===== src/rtl/ltssm_rxdet_pkg.sv =====
// Shared types and default timing for the receiver-detect sequencer.
// The optional idle-break feature is enabled by defining RXDET_IDLE_BREAK_EN.
package ltssm_rxdet_pkg;

  // Sequencer states, 3-bit encoding.
  typedef enum logic [2:0] {
    ST_IDLE          = 3'd0,
    ST_QUIET         = 3'd1,
    ST_ACTIVE1       = 3'd2,
    ST_CONFIRM_QUIET = 3'd3,
    ST_ACTIVE2       = 3'd4,
    ST_REPORT        = 3'd5
  } rxdet_state_e;

  // Default timing in clock cycles.
  localparam int DEF_QUIET_CYCLES   = 100;
  localparam int DEF_ACTIVE_TIMEOUT = 1200;
  localparam int DEF_IDLE_BREAK_DLY = 500;
  localparam int DEF_CNT_W          = 11;

  // Width of the attempt counter (attempts 1..15).
  localparam int ATTEMPT_W = 4;

endpackage


===== src/rtl/rxdet_timer.sv =====
// Loadable saturating down-counter; expire flag is high while the count is zero.
module rxdet_timer #(
  parameter int CNT_W = 11
) (
  input  logic             clk,
  input  logic             rst_n,
  input  logic             i_clr,
  input  logic             i_load,
  input  logic [CNT_W-1:0] i_load_val,
  output logic             o_expired
);

  logic [CNT_W-1:0] r_cnt;

  // Clear has priority over load; the count holds at zero instead of wrapping.
  always_ff @(posedge clk or negedge rst_n) begin
    if (!rst_n) begin
      r_cnt <= '0;
    end else if (i_clr) begin
      r_cnt <= '0;
    end else if (i_load) begin
      r_cnt <= i_load_val;
    end else if (r_cnt != '0) begin
      r_cnt <= r_cnt - 1'b1;
    end
  end

  assign o_expired = (r_cnt == '0);

endmodule


===== src/rtl/rxdet_sequencer.sv =====
// Receiver-detect sequencer: Quiet -> Active probe, confirmation re-probe,
// bounded retries, detected-lane mask. Optional electrical-idle break
// scheduling is built when RXDET_IDLE_BREAK_EN is defined.
module rxdet_sequencer
  import ltssm_rxdet_pkg::*;
#(
  parameter int NUM_LANES      = 4,
  parameter int QUIET_CYCLES   = DEF_QUIET_CYCLES,
  parameter int ACTIVE_TIMEOUT = DEF_ACTIVE_TIMEOUT,
  parameter int MAX_ATTEMPTS   = 4,
  parameter int IDLE_BREAK_DLY = DEF_IDLE_BREAK_DLY,
  parameter int CNT_W          = DEF_CNT_W
) (
  input  logic                 clk,
  input  logic                 rst_n,
  input  logic                 i_start,
  input  logic                 i_abort,
  input  logic [NUM_LANES-1:0] i_lane_en,
  input  logic [NUM_LANES-1:0] i_det_ack,
  output logic [NUM_LANES-1:0] o_det_req,
  output logic [NUM_LANES-1:0] o_det_mask,
  output logic                 o_busy,
  output logic                 o_done,
  output logic                 o_fail,
  output logic [ATTEMPT_W-1:0] o_attempt,
  output logic [NUM_LANES-1:0] o_idle_break
);

  localparam logic [CNT_W-1:0]     L_QUIET_LD  = CNT_W'(QUIET_CYCLES - 1);
  localparam logic [CNT_W-1:0]     L_ACTIVE_LD = CNT_W'(ACTIVE_TIMEOUT - 1);
  localparam logic [ATTEMPT_W-1:0] L_MAX_ATT   = ATTEMPT_W'(MAX_ATTEMPTS);

  rxdet_state_e         r_state, w_state_next;
  logic [NUM_LANES-1:0] r_lane_en, w_lane_en_next;
  logic [NUM_LANES-1:0] r_det_req, w_det_req_next;
  logic [NUM_LANES-1:0] r_hit, w_hit_next;
  logic [NUM_LANES-1:0] r_hit1, w_hit1_next;
  logic [NUM_LANES-1:0] r_det_mask, w_det_mask_next;
  logic                 r_fail, w_fail_next;
  logic                 r_busy, w_busy_next;
  logic                 r_done, w_done_next;
  logic [ATTEMPT_W-1:0] r_attempt, w_attempt_next;

  logic [NUM_LANES-1:0] w_hit_now;
  logic                 w_probe_end;
  logic                 w_retry;
  logic                 w_start_acc;
  logic                 w_ib_arm;
  logic                 w_tmr_clr, w_tmr_load, w_tmr_exp;
  logic [CNT_W-1:0]     w_tmr_val;

  // Hits seen so far including this cycle; only lanes being probed count.
  assign w_hit_now   = r_hit | (i_det_ack & r_det_req);
  assign w_probe_end = (w_hit_now == r_lane_en) || w_tmr_exp;

  rxdet_timer #(.CNT_W(CNT_W)) u_state_timer (
    .clk        (clk),
    .rst_n      (rst_n),
    .i_clr      (w_tmr_clr),
    .i_load     (w_tmr_load),
    .i_load_val (w_tmr_val),
    .o_expired  (w_tmr_exp)
  );

  // Next-state and next-output logic; abort overrides everything at the end.
  always_comb begin
    w_state_next    = r_state;
    w_lane_en_next  = r_lane_en;
    w_det_req_next  = r_det_req;
    w_hit_next      = r_hit;
    w_hit1_next     = r_hit1;
    w_det_mask_next = r_det_mask;
    w_fail_next     = r_fail;
    w_busy_next     = r_busy;
    w_done_next     = 1'b0;
    w_attempt_next  = r_attempt;
    w_retry         = 1'b0;
    w_start_acc     = 1'b0;
    w_ib_arm        = 1'b0;
    w_tmr_clr       = 1'b0;
    w_tmr_load      = 1'b0;
    w_tmr_val       = '0;

    case (r_state)
      ST_IDLE: begin
        if (i_start) begin
          w_start_acc     = 1'b1;
          w_lane_en_next  = i_lane_en;
          w_det_mask_next = '0;
          w_fail_next     = 1'b0;
          w_attempt_next  = ATTEMPT_W'(1);
          w_busy_next     = 1'b1;
          w_hit_next      = '0;
          if (i_lane_en == '0) begin
            // Nothing to probe: report failure straight away.
            w_state_next = ST_REPORT;
            w_fail_next  = 1'b1;
            w_done_next  = 1'b1;
            w_tmr_clr    = 1'b1;
          end else begin
            w_state_next = ST_QUIET;
            w_tmr_load   = 1'b1;
            w_tmr_val    = L_QUIET_LD;
          end
        end
      end
      ST_QUIET: begin
        if (w_tmr_exp) begin
          w_state_next   = ST_ACTIVE1;
          w_det_req_next = r_lane_en;
          w_hit_next     = '0;
          w_tmr_load     = 1'b1;
          w_tmr_val      = L_ACTIVE_LD;
        end
      end
      ST_ACTIVE1: begin
        w_hit_next = w_hit_now;
        if (w_probe_end) begin
          w_det_req_next = '0;
          if (w_hit_now == r_lane_en) begin
            w_state_next    = ST_REPORT;
            w_det_mask_next = w_hit_now;
            w_done_next     = 1'b1;
            w_ib_arm        = 1'b1;
            w_tmr_clr       = 1'b1;
          end else if (w_hit_now == '0) begin
            w_retry = 1'b1;
          end else begin
            // Partial link: remember it and confirm with a second probe.
            w_state_next = ST_CONFIRM_QUIET;
            w_hit1_next  = w_hit_now;
            w_tmr_load   = 1'b1;
            w_tmr_val    = L_QUIET_LD;
          end
        end
      end
      ST_CONFIRM_QUIET: begin
        if (w_tmr_exp) begin
          w_state_next   = ST_ACTIVE2;
          w_det_req_next = r_lane_en;
          w_hit_next     = '0;
          w_tmr_load     = 1'b1;
          w_tmr_val      = L_ACTIVE_LD;
        end
      end
      ST_ACTIVE2: begin
        w_hit_next = w_hit_now;
        if (w_probe_end) begin
          w_det_req_next = '0;
          if (w_hit_now == r_hit1) begin
            w_state_next    = ST_REPORT;
            w_det_mask_next = r_hit1;
            w_done_next     = 1'b1;
            w_ib_arm        = 1'b1;
            w_tmr_clr       = 1'b1;
          end else begin
            w_retry = 1'b1;
          end
        end
      end
      ST_REPORT: begin
        // Single completion cycle; a start here is deliberately dropped.
        w_state_next   = ST_IDLE;
        w_busy_next    = 1'b0;
        w_attempt_next = '0;
      end
      default: begin
        w_state_next = ST_IDLE;
      end
    endcase

    if (w_retry) begin
      if (r_attempt < L_MAX_ATT) begin
        w_state_next   = ST_QUIET;
        w_attempt_next = r_attempt + 1'b1;
        w_tmr_load     = 1'b1;
        w_tmr_val      = L_QUIET_LD;
      end else begin
        w_state_next    = ST_REPORT;
        w_fail_next     = 1'b1;
        w_det_mask_next = '0;
        w_done_next     = 1'b1;
        w_tmr_clr       = 1'b1;
      end
    end

    if (i_abort) begin
      w_state_next    = ST_IDLE;
      w_lane_en_next  = r_lane_en;
      w_det_req_next  = '0;
      w_det_mask_next = r_det_mask;
      w_fail_next     = r_fail;
      w_busy_next     = 1'b0;
      w_done_next     = 1'b0;
      w_attempt_next  = '0;
      w_start_acc     = 1'b0;
      w_ib_arm        = 1'b0;
      w_tmr_clr       = 1'b1;
      w_tmr_load      = 1'b0;
    end
  end

  // State and output registers.
  always_ff @(posedge clk or negedge rst_n) begin
    if (!rst_n) begin
      r_state    <= ST_IDLE;
      r_lane_en  <= '0;
      r_det_req  <= '0;
      r_hit      <= '0;
      r_hit1     <= '0;
      r_det_mask <= '0;
      r_fail     <= 1'b0;
      r_busy     <= 1'b0;
      r_done     <= 1'b0;
      r_attempt  <= '0;
    end else begin
      r_state    <= w_state_next;
      r_lane_en  <= w_lane_en_next;
      r_det_req  <= w_det_req_next;
      r_hit      <= w_hit_next;
      r_hit1     <= w_hit1_next;
      r_det_mask <= w_det_mask_next;
      r_fail     <= w_fail_next;
      r_busy     <= w_busy_next;
      r_done     <= w_done_next;
      r_attempt  <= w_attempt_next;
    end
  end

  assign o_det_req  = r_det_req;
  assign o_det_mask = r_det_mask;
  assign o_busy     = r_busy;
  assign o_done     = r_done;
  assign o_fail     = r_fail;
  assign o_attempt  = r_attempt;

`ifdef RXDET_IDLE_BREAK_EN
  localparam logic [CNT_W-1:0] L_IB_LD = CNT_W'(IDLE_BREAK_DLY - 1);

  logic                 r_ib_armed;
  logic [NUM_LANES-1:0] r_idle_break;
  logic                 w_ib_exp;
  logic                 w_ib_clr;

  assign w_ib_clr = w_start_acc | i_abort;

  rxdet_timer #(.CNT_W(CNT_W)) u_ib_timer (
    .clk        (clk),
    .rst_n      (rst_n),
    .i_clr      (w_ib_clr),
    .i_load     (w_ib_arm),
    .i_load_val (L_IB_LD),
    .o_expired  (w_ib_exp)
  );

  // Arm on successful done; drive the mask onto idle_break once the delay elapses.
  always_ff @(posedge clk or negedge rst_n) begin
    if (!rst_n) begin
      r_ib_armed   <= 1'b0;
      r_idle_break <= '0;
    end else if (w_ib_clr) begin
      r_ib_armed   <= 1'b0;
      r_idle_break <= '0;
    end else if (w_ib_arm) begin
      r_ib_armed   <= 1'b1;
    end else if (r_ib_armed && w_ib_exp) begin
      r_ib_armed   <= 1'b0;
      r_idle_break <= r_det_mask;
    end
  end

  assign o_idle_break = r_idle_break;
`else
  logic w_unused_ib;
  assign w_unused_ib  = w_ib_arm ^ w_start_acc ^ (IDLE_BREAK_DLY == 0);
  assign o_idle_break = '0;
`endif

endmodule


===== config.mk =====
export PLATFORM = asap7
export DESIGN_NAME = rxdet_sequencer
export DESIGN_NICKNAME = d
export VERILOG_FILES = /design/src/rtl/ltssm_rxdet_pkg.sv /design/src/rtl/rxdet_timer.sv /design/src/rtl/rxdet_sequencer.sv
export SDC_FILE = /design/constraint.sdc
export NUM_CORES = 1
export LEC_CHECK = 0
export ABC_AREA = 1
export BUFFER_PORTS_ARGS = -buffer_cell BUFx4_ASAP7_75t_R
export CORE_MARGIN = 1
export CORE_UTILIZATION = 25
export CORNER = WC
export CTS_BUF_LIST = BUFx8_ASAP7_75t_R
export CTS_CLUSTER_SIZE = 12
export DETAILED_ROUTE_END_ITERATION = 8
export HOLD_SLACK_MARGIN = 6.0
export PLACE_DENSITY = 0.41
export SETUP_SLACK_MARGIN = 20.0
export SLEW_MARGIN = 5
export SYNTH_ARGS = -nofsm -noshare
export SYNTH_HDL_FRONTEND = slang
export SYNTH_SLANG_ARGS = --single-unit
export TNS_END_PERCENT = 100

===== constraint.sdc =====
# times in ps, capacitances in fF
create_clock -name clk -period 640 [get_ports clk]
set_input_delay 64 -clock clk [delete_from_list [all_inputs] [get_ports clk]]
set_output_delay 64 -clock clk [all_outputs]
set_load 0.5 [all_outputs]

# Word-level counts from Yosys, hierarchy flattened
# Index checks and enable logic that the tools add are counted.
[op_classes]
n_addsub = 2
n_lt_le_gt_ge = 1
n_eq_ne = 19
n_mux = 79
bitwise_logic = 5
n_reduce_logical = 18
[ops]
columns = ["op", "n"]
rows = [
  ["2-to-1 mux 11 bit", 6],
  ["2-to-1 mux 4 bit", 16],
  ["2-to-1 mux 3 bit", 12],
  ["2-to-1 mux 7 bit", 5],
  ["one-hot mux 11 bit (3 select lines)", 1],
  ["2-to-1 mux 1 bit", 30],
  ["!= test 4 bit (second input constant)", 6],
  ["one-hot mux 4 bit (3 select lines)", 2],
  ["one-hot mux 4 bit (2 select lines)", 2],
  ["one-hot mux 3 bit (5 select lines)", 1],
  ["nonzero test 3 bit", 4],
  ["zero test 11 bit", 1],
  ["nonzero test 11 bit", 1],
  ["subtractor 11 x 1 -> 11 bit (second input constant)", 1],
  ["AND reduction 3 bit", 3],
  ["equality test 4 bit", 2],
  ["zero test 4 bit", 2],
  ["AND reduction 7 bit", 1],
  ["equality test 3 x 2 -> 1 bit (second input constant)", 2],
  ["equality test 3 bit (second input constant)", 2],
  ["!= test 3 x 1 -> 1 bit (second input constant)", 2],
  ["one-hot mux 1 bit (3 select lines)", 2],
  ["!= test 5 bit (second input constant)", 1],
  ["adder 4 x 1 -> 4 bit (second input constant)", 1],
  ["14 further kinds", 18],
]
[word_totals]
reg_bits = 41
inputBits = 12
out_inout_bits = 19
word_cells = 135

# Longest topological paths before layout
# Gate-level depths: netlist (run 1).
[depth]
depth_word = 12
mapped_depth = 12
ltp_nobuf = 12

# Hierarchy
# A second synthesis (run 1) with hierarchy kept.
[unflattened]
cells_unflattened = 359
hier_area_um2 = 47.414
[by_module_without_submodules]
columns = ["mod", "instances", "cells_per_inst", "area_per_inst_um2", "seq_area_each_um2"]
rows = [
  ["rxdet_sequencer", 1, 274, 34.802, 11.372],
  ["rxdet_timer", 1, 85, 12.612, 4.170],
]

# Worst setup path after synthesis (run 1)
# OpenSTA, ideal clock, no wires.
[synth_path]
path_type = "reg2reg"
startpoint = "register u_state_timer.r_cnt[0]"
endpoint = "register r_attempt[1], in the netlist o_attempt[1]"
setup_ps = 36.4
arrival_time_ps = 490.9
required_time_ps = 603.6
path_slack_ps = 112.6
stages_incl_launch_ff = 11
path_buffers = 0
synth_period_minus_slack_ps = 527.4
path_cell_list = "DFFASRHQNx1 > NAND2x2 > NOR2x2 > NAND2x2 > NOR2x2 > NAND2x2 > AOI21x1 > NAND3x1 > NOR2x1 > XOR2x2 > NOR2x1"
[synth_via]
elab_chain_len = 6
elab_cells_between_ends = 7
cone_classes = "5 x mux; 2 x reduce/logical"
[synth_rtl]
columns = ["item", "line", "text"]
rows = [
  ["from (decl)", "rxdet_timer.sv:13", "logic [CNT_W-1:0] r_cnt;"],
  ["from (signal assigned)", "rxdet_timer.sv:22", "r_cnt <= i_load_val;"],
  ["from (signal assigned)", "rxdet_timer.sv:24", "r_cnt <= r_cnt - 1'b1;"],
  ["zero test 11 bit *", "rxdet_timer.sv:28", "assign o_expired = (r_cnt == '0);"],
  ["logical OR 1 bit *", "rxdet_sequencer.sv:54", "assign w_probe_end = (w_hit_now == r_lane_en) || w_tmr_exp;"],
  ["2-to-1 mux 1 bit (on tied branches)", "rxdet_sequencer.sv:148, rxdet_sequencer.sv:118", ""],
  ["one-hot mux 1 bit (2 select lines) *", "rxdet_sequencer.sv:84", "case (r_state)"],
  ["2-to-1 mux 4 bit *", "rxdet_sequencer.sv:172", "if (w_retry) begin"],
  ["2-to-1 mux 4 bit *", "rxdet_sequencer.sv:187", "if (i_abort) begin"],
  ["net w_attempt_next[1]", "rxdet_sequencer.sv:42", "logic [ATTEMPT_W-1:0] r_attempt, w_attempt_next;"],
  ["to (signal assigned)", "rxdet_sequencer.sv:226", "r_attempt <= w_attempt_next;"],
  ["to (decl)", "rxdet_sequencer.sv:42", ""],
]
# The timed path passes the listed nets; every way through them passes the cells marked *.
# A chain may end at the register's enable or synchronous reset.

# Worst setup path after layout (run 1)
[layout_path]
startpoint = "register u_state_timer.r_cnt[0]"
endpoint = "register r_det_req[2], in the netlist o_det_req[2]"
[layout_via]
elab_chain_len = 4
elab_cells_between_ends = 5
cone_classes = "2 x eq/ne; 3 x reduce/logical"
[layout_rtl]
columns = ["item", "line", "text"]
rows = [
  ["zero test 11 bit *", "rxdet_timer.sv:28", ""],
  ["logical OR 1 bit", "rxdet_sequencer.sv:54", ""],
  ["!= test 3 x 1 -> 1 bit (no line)", "-", ""],
  ["AND reduction 3 bit (no line) *", "-", ""],
  ["to (signal assigned)", "rxdet_sequencer.sv:219", "r_det_req <= w_det_req_next;"],
  ["to (decl)", "rxdet_sequencer.sv:35", "logic [NUM_LANES-1:0] r_det_req, w_det_req_next;"],
]
# Mark *: on every way between the ends. The rest lies on a longest branch, timed or not.

==> metrics, run 1 <==
outcome=complete, no violations; Ports=31; Via density=5.74; Fin. Hold Viols=0; Compound-Gate Fraction of Synth Area=0.205; final setup violation count=0; Net Sw Frac=0.470; flops & latches, synth=41; commonest non-fill, non-tap cell in the layout=INVx1; Simple-Gate Fraction of Synth Area=0.263; core area=169 um^2; share of layout cells above drive strength 1=0.224; CTS tree=built; TritonRoute pass-1 iters=2; required time worst endpoint=703 ps; Tcrit/Tclk final=0.886; WP data arrival=630 ps; # rows=48; Initial Utilization=0.254; non-filler cells, final=488; DRC violations left=0; Total Routed Length=871 um; xor/xnor share of the synthesized area=0.0938; # hold bufs at CTS=0; slew margin rel.=0.512; dpl ws=69.6 ps; sequential share of power=0.238; largest net degree at the start of global routing=42; Vias=2,801; Seq/Total Area, Yosys=0.363; Post-Syn Instances=320; n_diodes=0; Leakage=508 nW; critical path fanouts, max=8; R2R depth=10; first-pass GRT wire length=1400 um; hpwl dp=693 um; Yosys cell types=28; H-tree depth=2; RSZ-0062 raised after global routing=false; vias in the first global route=2,679; Clock Path Buffers=2; postcts setup bufs=0; worst hold path class=in2async; Post-Syn Area=42.8 um^2; Setup TNS=0 ps; CTS buffer count=5; worst-margin pin slew=156 ps; CP Launch Type=flop; clock skew=3.34 ps; Nets=403; largest family of logic cells by synthesized area=simple AND/OR/NAND/NOR gates; I/O Buffers=26; Sw Pwr=0.000173 W; most frequent cells in the layout=52 x INVx1, 41 x DFFASRHQNx1, 41 x TIEHIx1, 38 x NOR2x1, 32 x NAND2x1; area share of fa/ha/maj cells after synthesis=0; PnR worst setup slack=72.7 ps; worst r2r src=u_state_timer.r_cnt[0]$_DFFE_PN0P_; GRT Overall Usage=0.0497; FMAX=1760 MHz; Max VDD drop=1220 uV; Yosys warning total=1; area leader, netlist=DFFASRHQNx1; post-synthesis to final-layout area growth=18.8%; power density cells=7250 nW/um^2; Reg-to-Reg End=o_det_req[2]$_DFFE_PN0P_; 1st-iter DRT viols=58; routability cong.=0.528; CTS resizes=0; cell internal pwr=0.000195 W; R2R setup slack=73 ps; # placed instances=480; die area=227 um^2; die height=15.1 um; share of the synthesized area in the top cell type=0.363; Worst-Skew Late Latency=69 ps; Avg Synthesized Cell Area=0.134 um^2; Max-Cap Viols=0; Area contributors post-synth=DFFASRHQNx1 36%, NOR2x1 7.8%, XOR2x2 7.5%; clk sinks=41; CTS clk-pin slew, worst paths=24 ps; combinational power share=0.637; Final min period=567 ps; Final Max Slew Viols=0; DR WL/cell=1.78 um; die width=15.1 um; clock share of power=0.125; Post-DRT Antenna Nets=0; CTS root buf=BUFx8; WS Path Type=reg2reg; GRT overflow=0; crit end category=flop
==> per-stage QoR <==
| stage | hold WS, ps | power [W] | utilization | instance area [um^2] |
|---|---|---|---|---|
| CTS | 25.7 | 0.000373 | 0.301 | 50.8 |
| finish | 24.7 | 0.000369 | 0.301 | 50.8 |
| detailed placement | 83.7 | 0.000326 | 0.294 | 49.6 |
| floorplan | 35.8 | 0.000294 | - | 44.6 |
| global route | 27.9 | 0.000388 | 0.301 | 50.8 |
| global placement | 83.7 | 0.000326 | 0.294 | 49.6 |
==> flip-flops by register name (all words and copies together) (netlist names) <==
signal,flops
o_fail,1
r_hit1,4
r_lane_en,4
o_busy,1
o_attempt,4
r_state,3
o_det_req,4
o_det_mask,4
u_state_timer.r_cnt,11
o_done,1
r_hit,4
==> Yosys cell counts, drive strengths merged <==
library cell,count
TIELO,1
BUF,8
INV,55
XNOR2,5
XOR2,20
OAI21,16
OR4,1
AOI21,20
OA211,1
DFFASRHQN,41
OA21,6
AO21,18
NAND2,36
OR3,3
AND3,11
AND4,1
NOR2,43
AND2,7
AOI211,2
TIEHI,1
NOR3,9
OAI22,13
NAND3,2
==> layout make-up <==
cell class                 count  area (um^2)
inverter                      55         2.46
clock buffer                   6         1.05
timing repair buffer          29         2.87
fill                         837          118
clock inverter                 2        0.117
tie                           45         1.97
tap                           96         2.80
multi-input combinational    214         24.0
sequential                    41         15.5
==> routing by layer <==
layer / GRT usage / vias up / routed length (um)
M7: 0 / - / 0
M6: 0 / 0 / 0
M5: 0.0152 / 0 / 25
M4: 0.0165 / 26 / 35
M3: 0.0922 / 65 / 402
M2: 0.119 / 1598 / 408
M1: - / 1112 / -
==> kinds of logic after synthesis <==
logic type / after synthesis
xor+xnor: 25
simple gates: 113
buf+inv: 63
other cells: 2
flops: 41
compound gates: 76
==> power groups by stage <==
stage	clock network [W]	registers [W]	logic (W)
final	0.0000461	0.0000876	0.000235
after floorplan	0	0.0000862	0.000208
after global placement	0	0.0000888	0.000237
after detailed placement	0	0.0000886	0.000237
after CTS	0.0000478	0.0000878	0.000238
after global routing	0.0000497	0.0000894	0.000249
==> worst max path at each step <==
stage,startpoint,to,slack [ps],depth (start not counted)
2_1_floorplan,u_state_timer.r_cnt[0]$_DFFE_PN0P_,o_attempt[1]$_DFF_PN0_,113,10
3_3_place_gp,u_state_timer.r_cnt[0]$_DFFE_PN0P_,o_attempt[1]$_DFF_PN0_,81,10
3_5_place_dp,u_state_timer.r_cnt[0]$_DFFE_PN0P_,o_det_req[0]$_DFFE_PN0P_,70,10
4_1_cts,u_state_timer.r_cnt[0]$_DFFE_PN0P_,o_det_req[0]$_DFFE_PN0P_,69,10
5_1_grt,u_state_timer.r_cnt[0]$_DFFE_PN0P_,o_det_req[0]$_DFFE_PN0P_,46,10
6_report,u_state_timer.r_cnt[0]$_DFFE_PN0P_,o_det_req[2]$_DFFE_PN0P_,73,10
==> critical path, stage by stage (launching register included) <==
cell and delay [ps]:
DFFASRHQNx1 122, NAND2x2 42, NOR2x2 31, NAND2x2 33, NOR2x2 35, NAND2x2 43
AOI21x1 49, INVx2 34, AND3x1 91, NOR3x1 38, AO21x1 38
(Power assumes the default switching activity.)
==> inputs of run 2 (changes only) <==
--- a/config.mk
+++ b/config.mk
@@ -7,6 +7,8 @@
 export LEC_CHECK = 0
 export ABC_AREA = 1
 export BUFFER_PORTS_ARGS = -buffer_cell BUFx4_ASAP7_75t_R
+export CELL_PAD_IN_SITES_DETAIL_PLACEMENT = 1
+export CELL_PAD_IN_SITES_GLOBAL_PLACEMENT = 1
 export CORE_MARGIN = 1
 export CORE_UTILIZATION = 25
 export CORNER = WC
@@ -14,7 +16,7 @@
 export CTS_CLUSTER_SIZE = 12
 export DETAILED_ROUTE_END_ITERATION = 8
 export HOLD_SLACK_MARGIN = 6.0
-export PLACE_DENSITY = 0.41
+export PLACE_DENSITY = 0.48
 export SETUP_SLACK_MARGIN = 20.0
 export SLEW_MARGIN = 5
 export SYNTH_ARGS = -nofsm -noshare
==> metrics, run 2 (synthesized netlist as in run 1, its figures left out) <==
outcome=complete, no violations; CP Capture Point=o_det_req[2]$_DFFE_PN0P_; die height=15.1 um; Top Usage Layer GRT=M2; CTS tree=built; # hold bufs at CTS=0; FMAX=1750 MHz; share of layout cells above drive strength 1=0.229; CTS buffer count=5; Non-Filler Cell Area, Final=50.8 um^2; cell internal pwr=0.000191 W; core area=169 um^2; CTS clk-pin slew, worst paths=23 ps; worst r2r src=u_state_timer.r_cnt[0]$_DFFE_PN0P_; worst-margin pin slew=158 ps; hpwl dp=732 um; max FFs per register=11; largest net degree at the start of global routing=42; Net Sw Frac=0.476; Setup TNS=0 ps; CTS resizes=0; n_diodes=0; M4 usage=0.0162; I/O Buffers=26; RSZ-0062 raised after global routing=false; post-synthesis to final-layout area growth=18.8%; DR WL/cell=1.85 um; Max VDD drop=1390 uV; combinational power share=0.649; Final min period=573 ps; worst hold path class=in2async; clk sinks=41; WP data arrival=635 ps; Clock Path Buffers=2; postcts setup bufs=0; DRC violations left=0; # placed instances=483; Reg-to-Reg End=o_det_req[2]$_DFFE_PN0P_; Fin. Hold Viols=0; R2R depth=10; Post-DRT Antenna Nets=0; R2R setup slack=67 ps; required time worst endpoint=702 ps; Sw Pwr=0.000174 W; Initial Utilization=0.254; power density cells=7200 nW/um^2; Leakage=510 nW; crit end category=flop; sequential share of power=0.239; final setup violation count=0; TritonRoute pass-1 iters=3; dpl cell area=49.9 um^2; slew margin rel.=0.505; die area=227 um^2; GR Util M3=0.0971; Worst-Skew Late Latency=69 ps; clock skew=3.45 ps; critical path fanouts, max=8; Vias=2,802; routability cong.=0.543; Final Max Slew Viols=0; non-filler cells, final=489; Ports=31; Via density=5.73; Total Routed Length=904 um; die width=15.1 um; crit path launch=u_state_timer.r_cnt[0]$_DFFE_PN0P_; first-pass GRT wire length=1420 um; CTS root buf=BUFx8; most frequent cells in the layout=51 x INVx1, 41 x DFFASRHQNx1, 41 x TIEHIx1, 38 x NOR2x1, 32 x NAND2x1; clock share of power=0.112; CP Launch Type=flop; WS Path Type=reg2reg; GRT Overall Usage=0.0510; M2 global-route usage=0.120; vias in the first global route=2,747; Nets=406; GRT overflow=0; Largest Register=u_state_timer.r_cnt; 1st-iter DRT viols=65; # rows=48; H-tree depth=2; Tcrit/Tclk final=0.895; commonest non-fill, non-tap cell in the layout=INVx1; Max-Cap Viols=0
[run 2: cell count changes in the layout (fill, tap and decap cells not counted), sizes merged]
| cell | delta |
|---|---|
| BUF | +2 |
| INV | -1 |
[run 2: per-layer routing]
metal  wire (um)  vias up
M1             -     1116
M2           404     1585
M3           426       77
M4            44       24
M5            28        0
M6             0        0
M7             0        -
[run 2: power by group through the flow]
stage / Combinational, W / Clock, W / Sequential (W)
after detailed placement: 0.000240 / 0 / 0.0000885
after CTS: 0.000240 / 0.0000424 / 0.0000878
final: 0.000237 / 0.0000409 / 0.0000875
after global routing: 0.000251 / 0.0000440 / 0.0000892
after global placement: 0.000239 / 0 / 0.0000887
after floorplan: 0.000208 / 0 / 0.0000862
[run 2: how the worst min path moves through the flow]
stage | to | cells after the start
3_3_place_gp | o_busy$_DFFE_PN0P_ | 1
4_1_cts | r_hit[2]$_DFFE_PN0P_ | 1
3_5_place_dp | o_busy$_DFFE_PN0P_ | 1
6_report | r_hit[2]$_DFFE_PN0P_ | 1
5_1_grt | r_hit[2]$_DFFE_PN0P_ | 1
2_1_floorplan | o_attempt[0]$_DFF_PN0_ | 0
[run 2: area by class of cell]
type | instances | area, um^2
clock buffer | 5 | 0.875
clock inverter | 1 | 0.0583
fill | 958 | 118
inverter | 55 | 2.46
multi-input combinational | 214 | 24.0
sequential | 41 | 15.5
tap | 96 | 2.80
tie | 45 | 1.97
timing repair buffer | 32 | 3.09
[run 2: metrics by stage]
stage	util	setup slack [ps]	total power (W)	hold WS (ps)
2_1_floorplan	-	113	0.000294	35.8
3_3_place_gp	0.296	79.5	0.000328	83.9
3_5_place_dp	0.296	68.1	0.000328	83.6
4_1_cts	0.301	65.1	0.000370	27.3
5_1_grt	0.301	39.5	0.000384	25.6
6_report	0.301	67.3	0.000366	23.2
[run 2: critical path, cell delays in order, from the launching register on]
cell and delay (ps):
DFFASRHQNx1 122, NAND2x2 42, NOR2x2 31, NAND2x2 33, NOR2x2 35, NAND2x2 45
AOI21x1 51, INVx2 34, AND3x1 92, NOR3x1 37, AO21x1 39
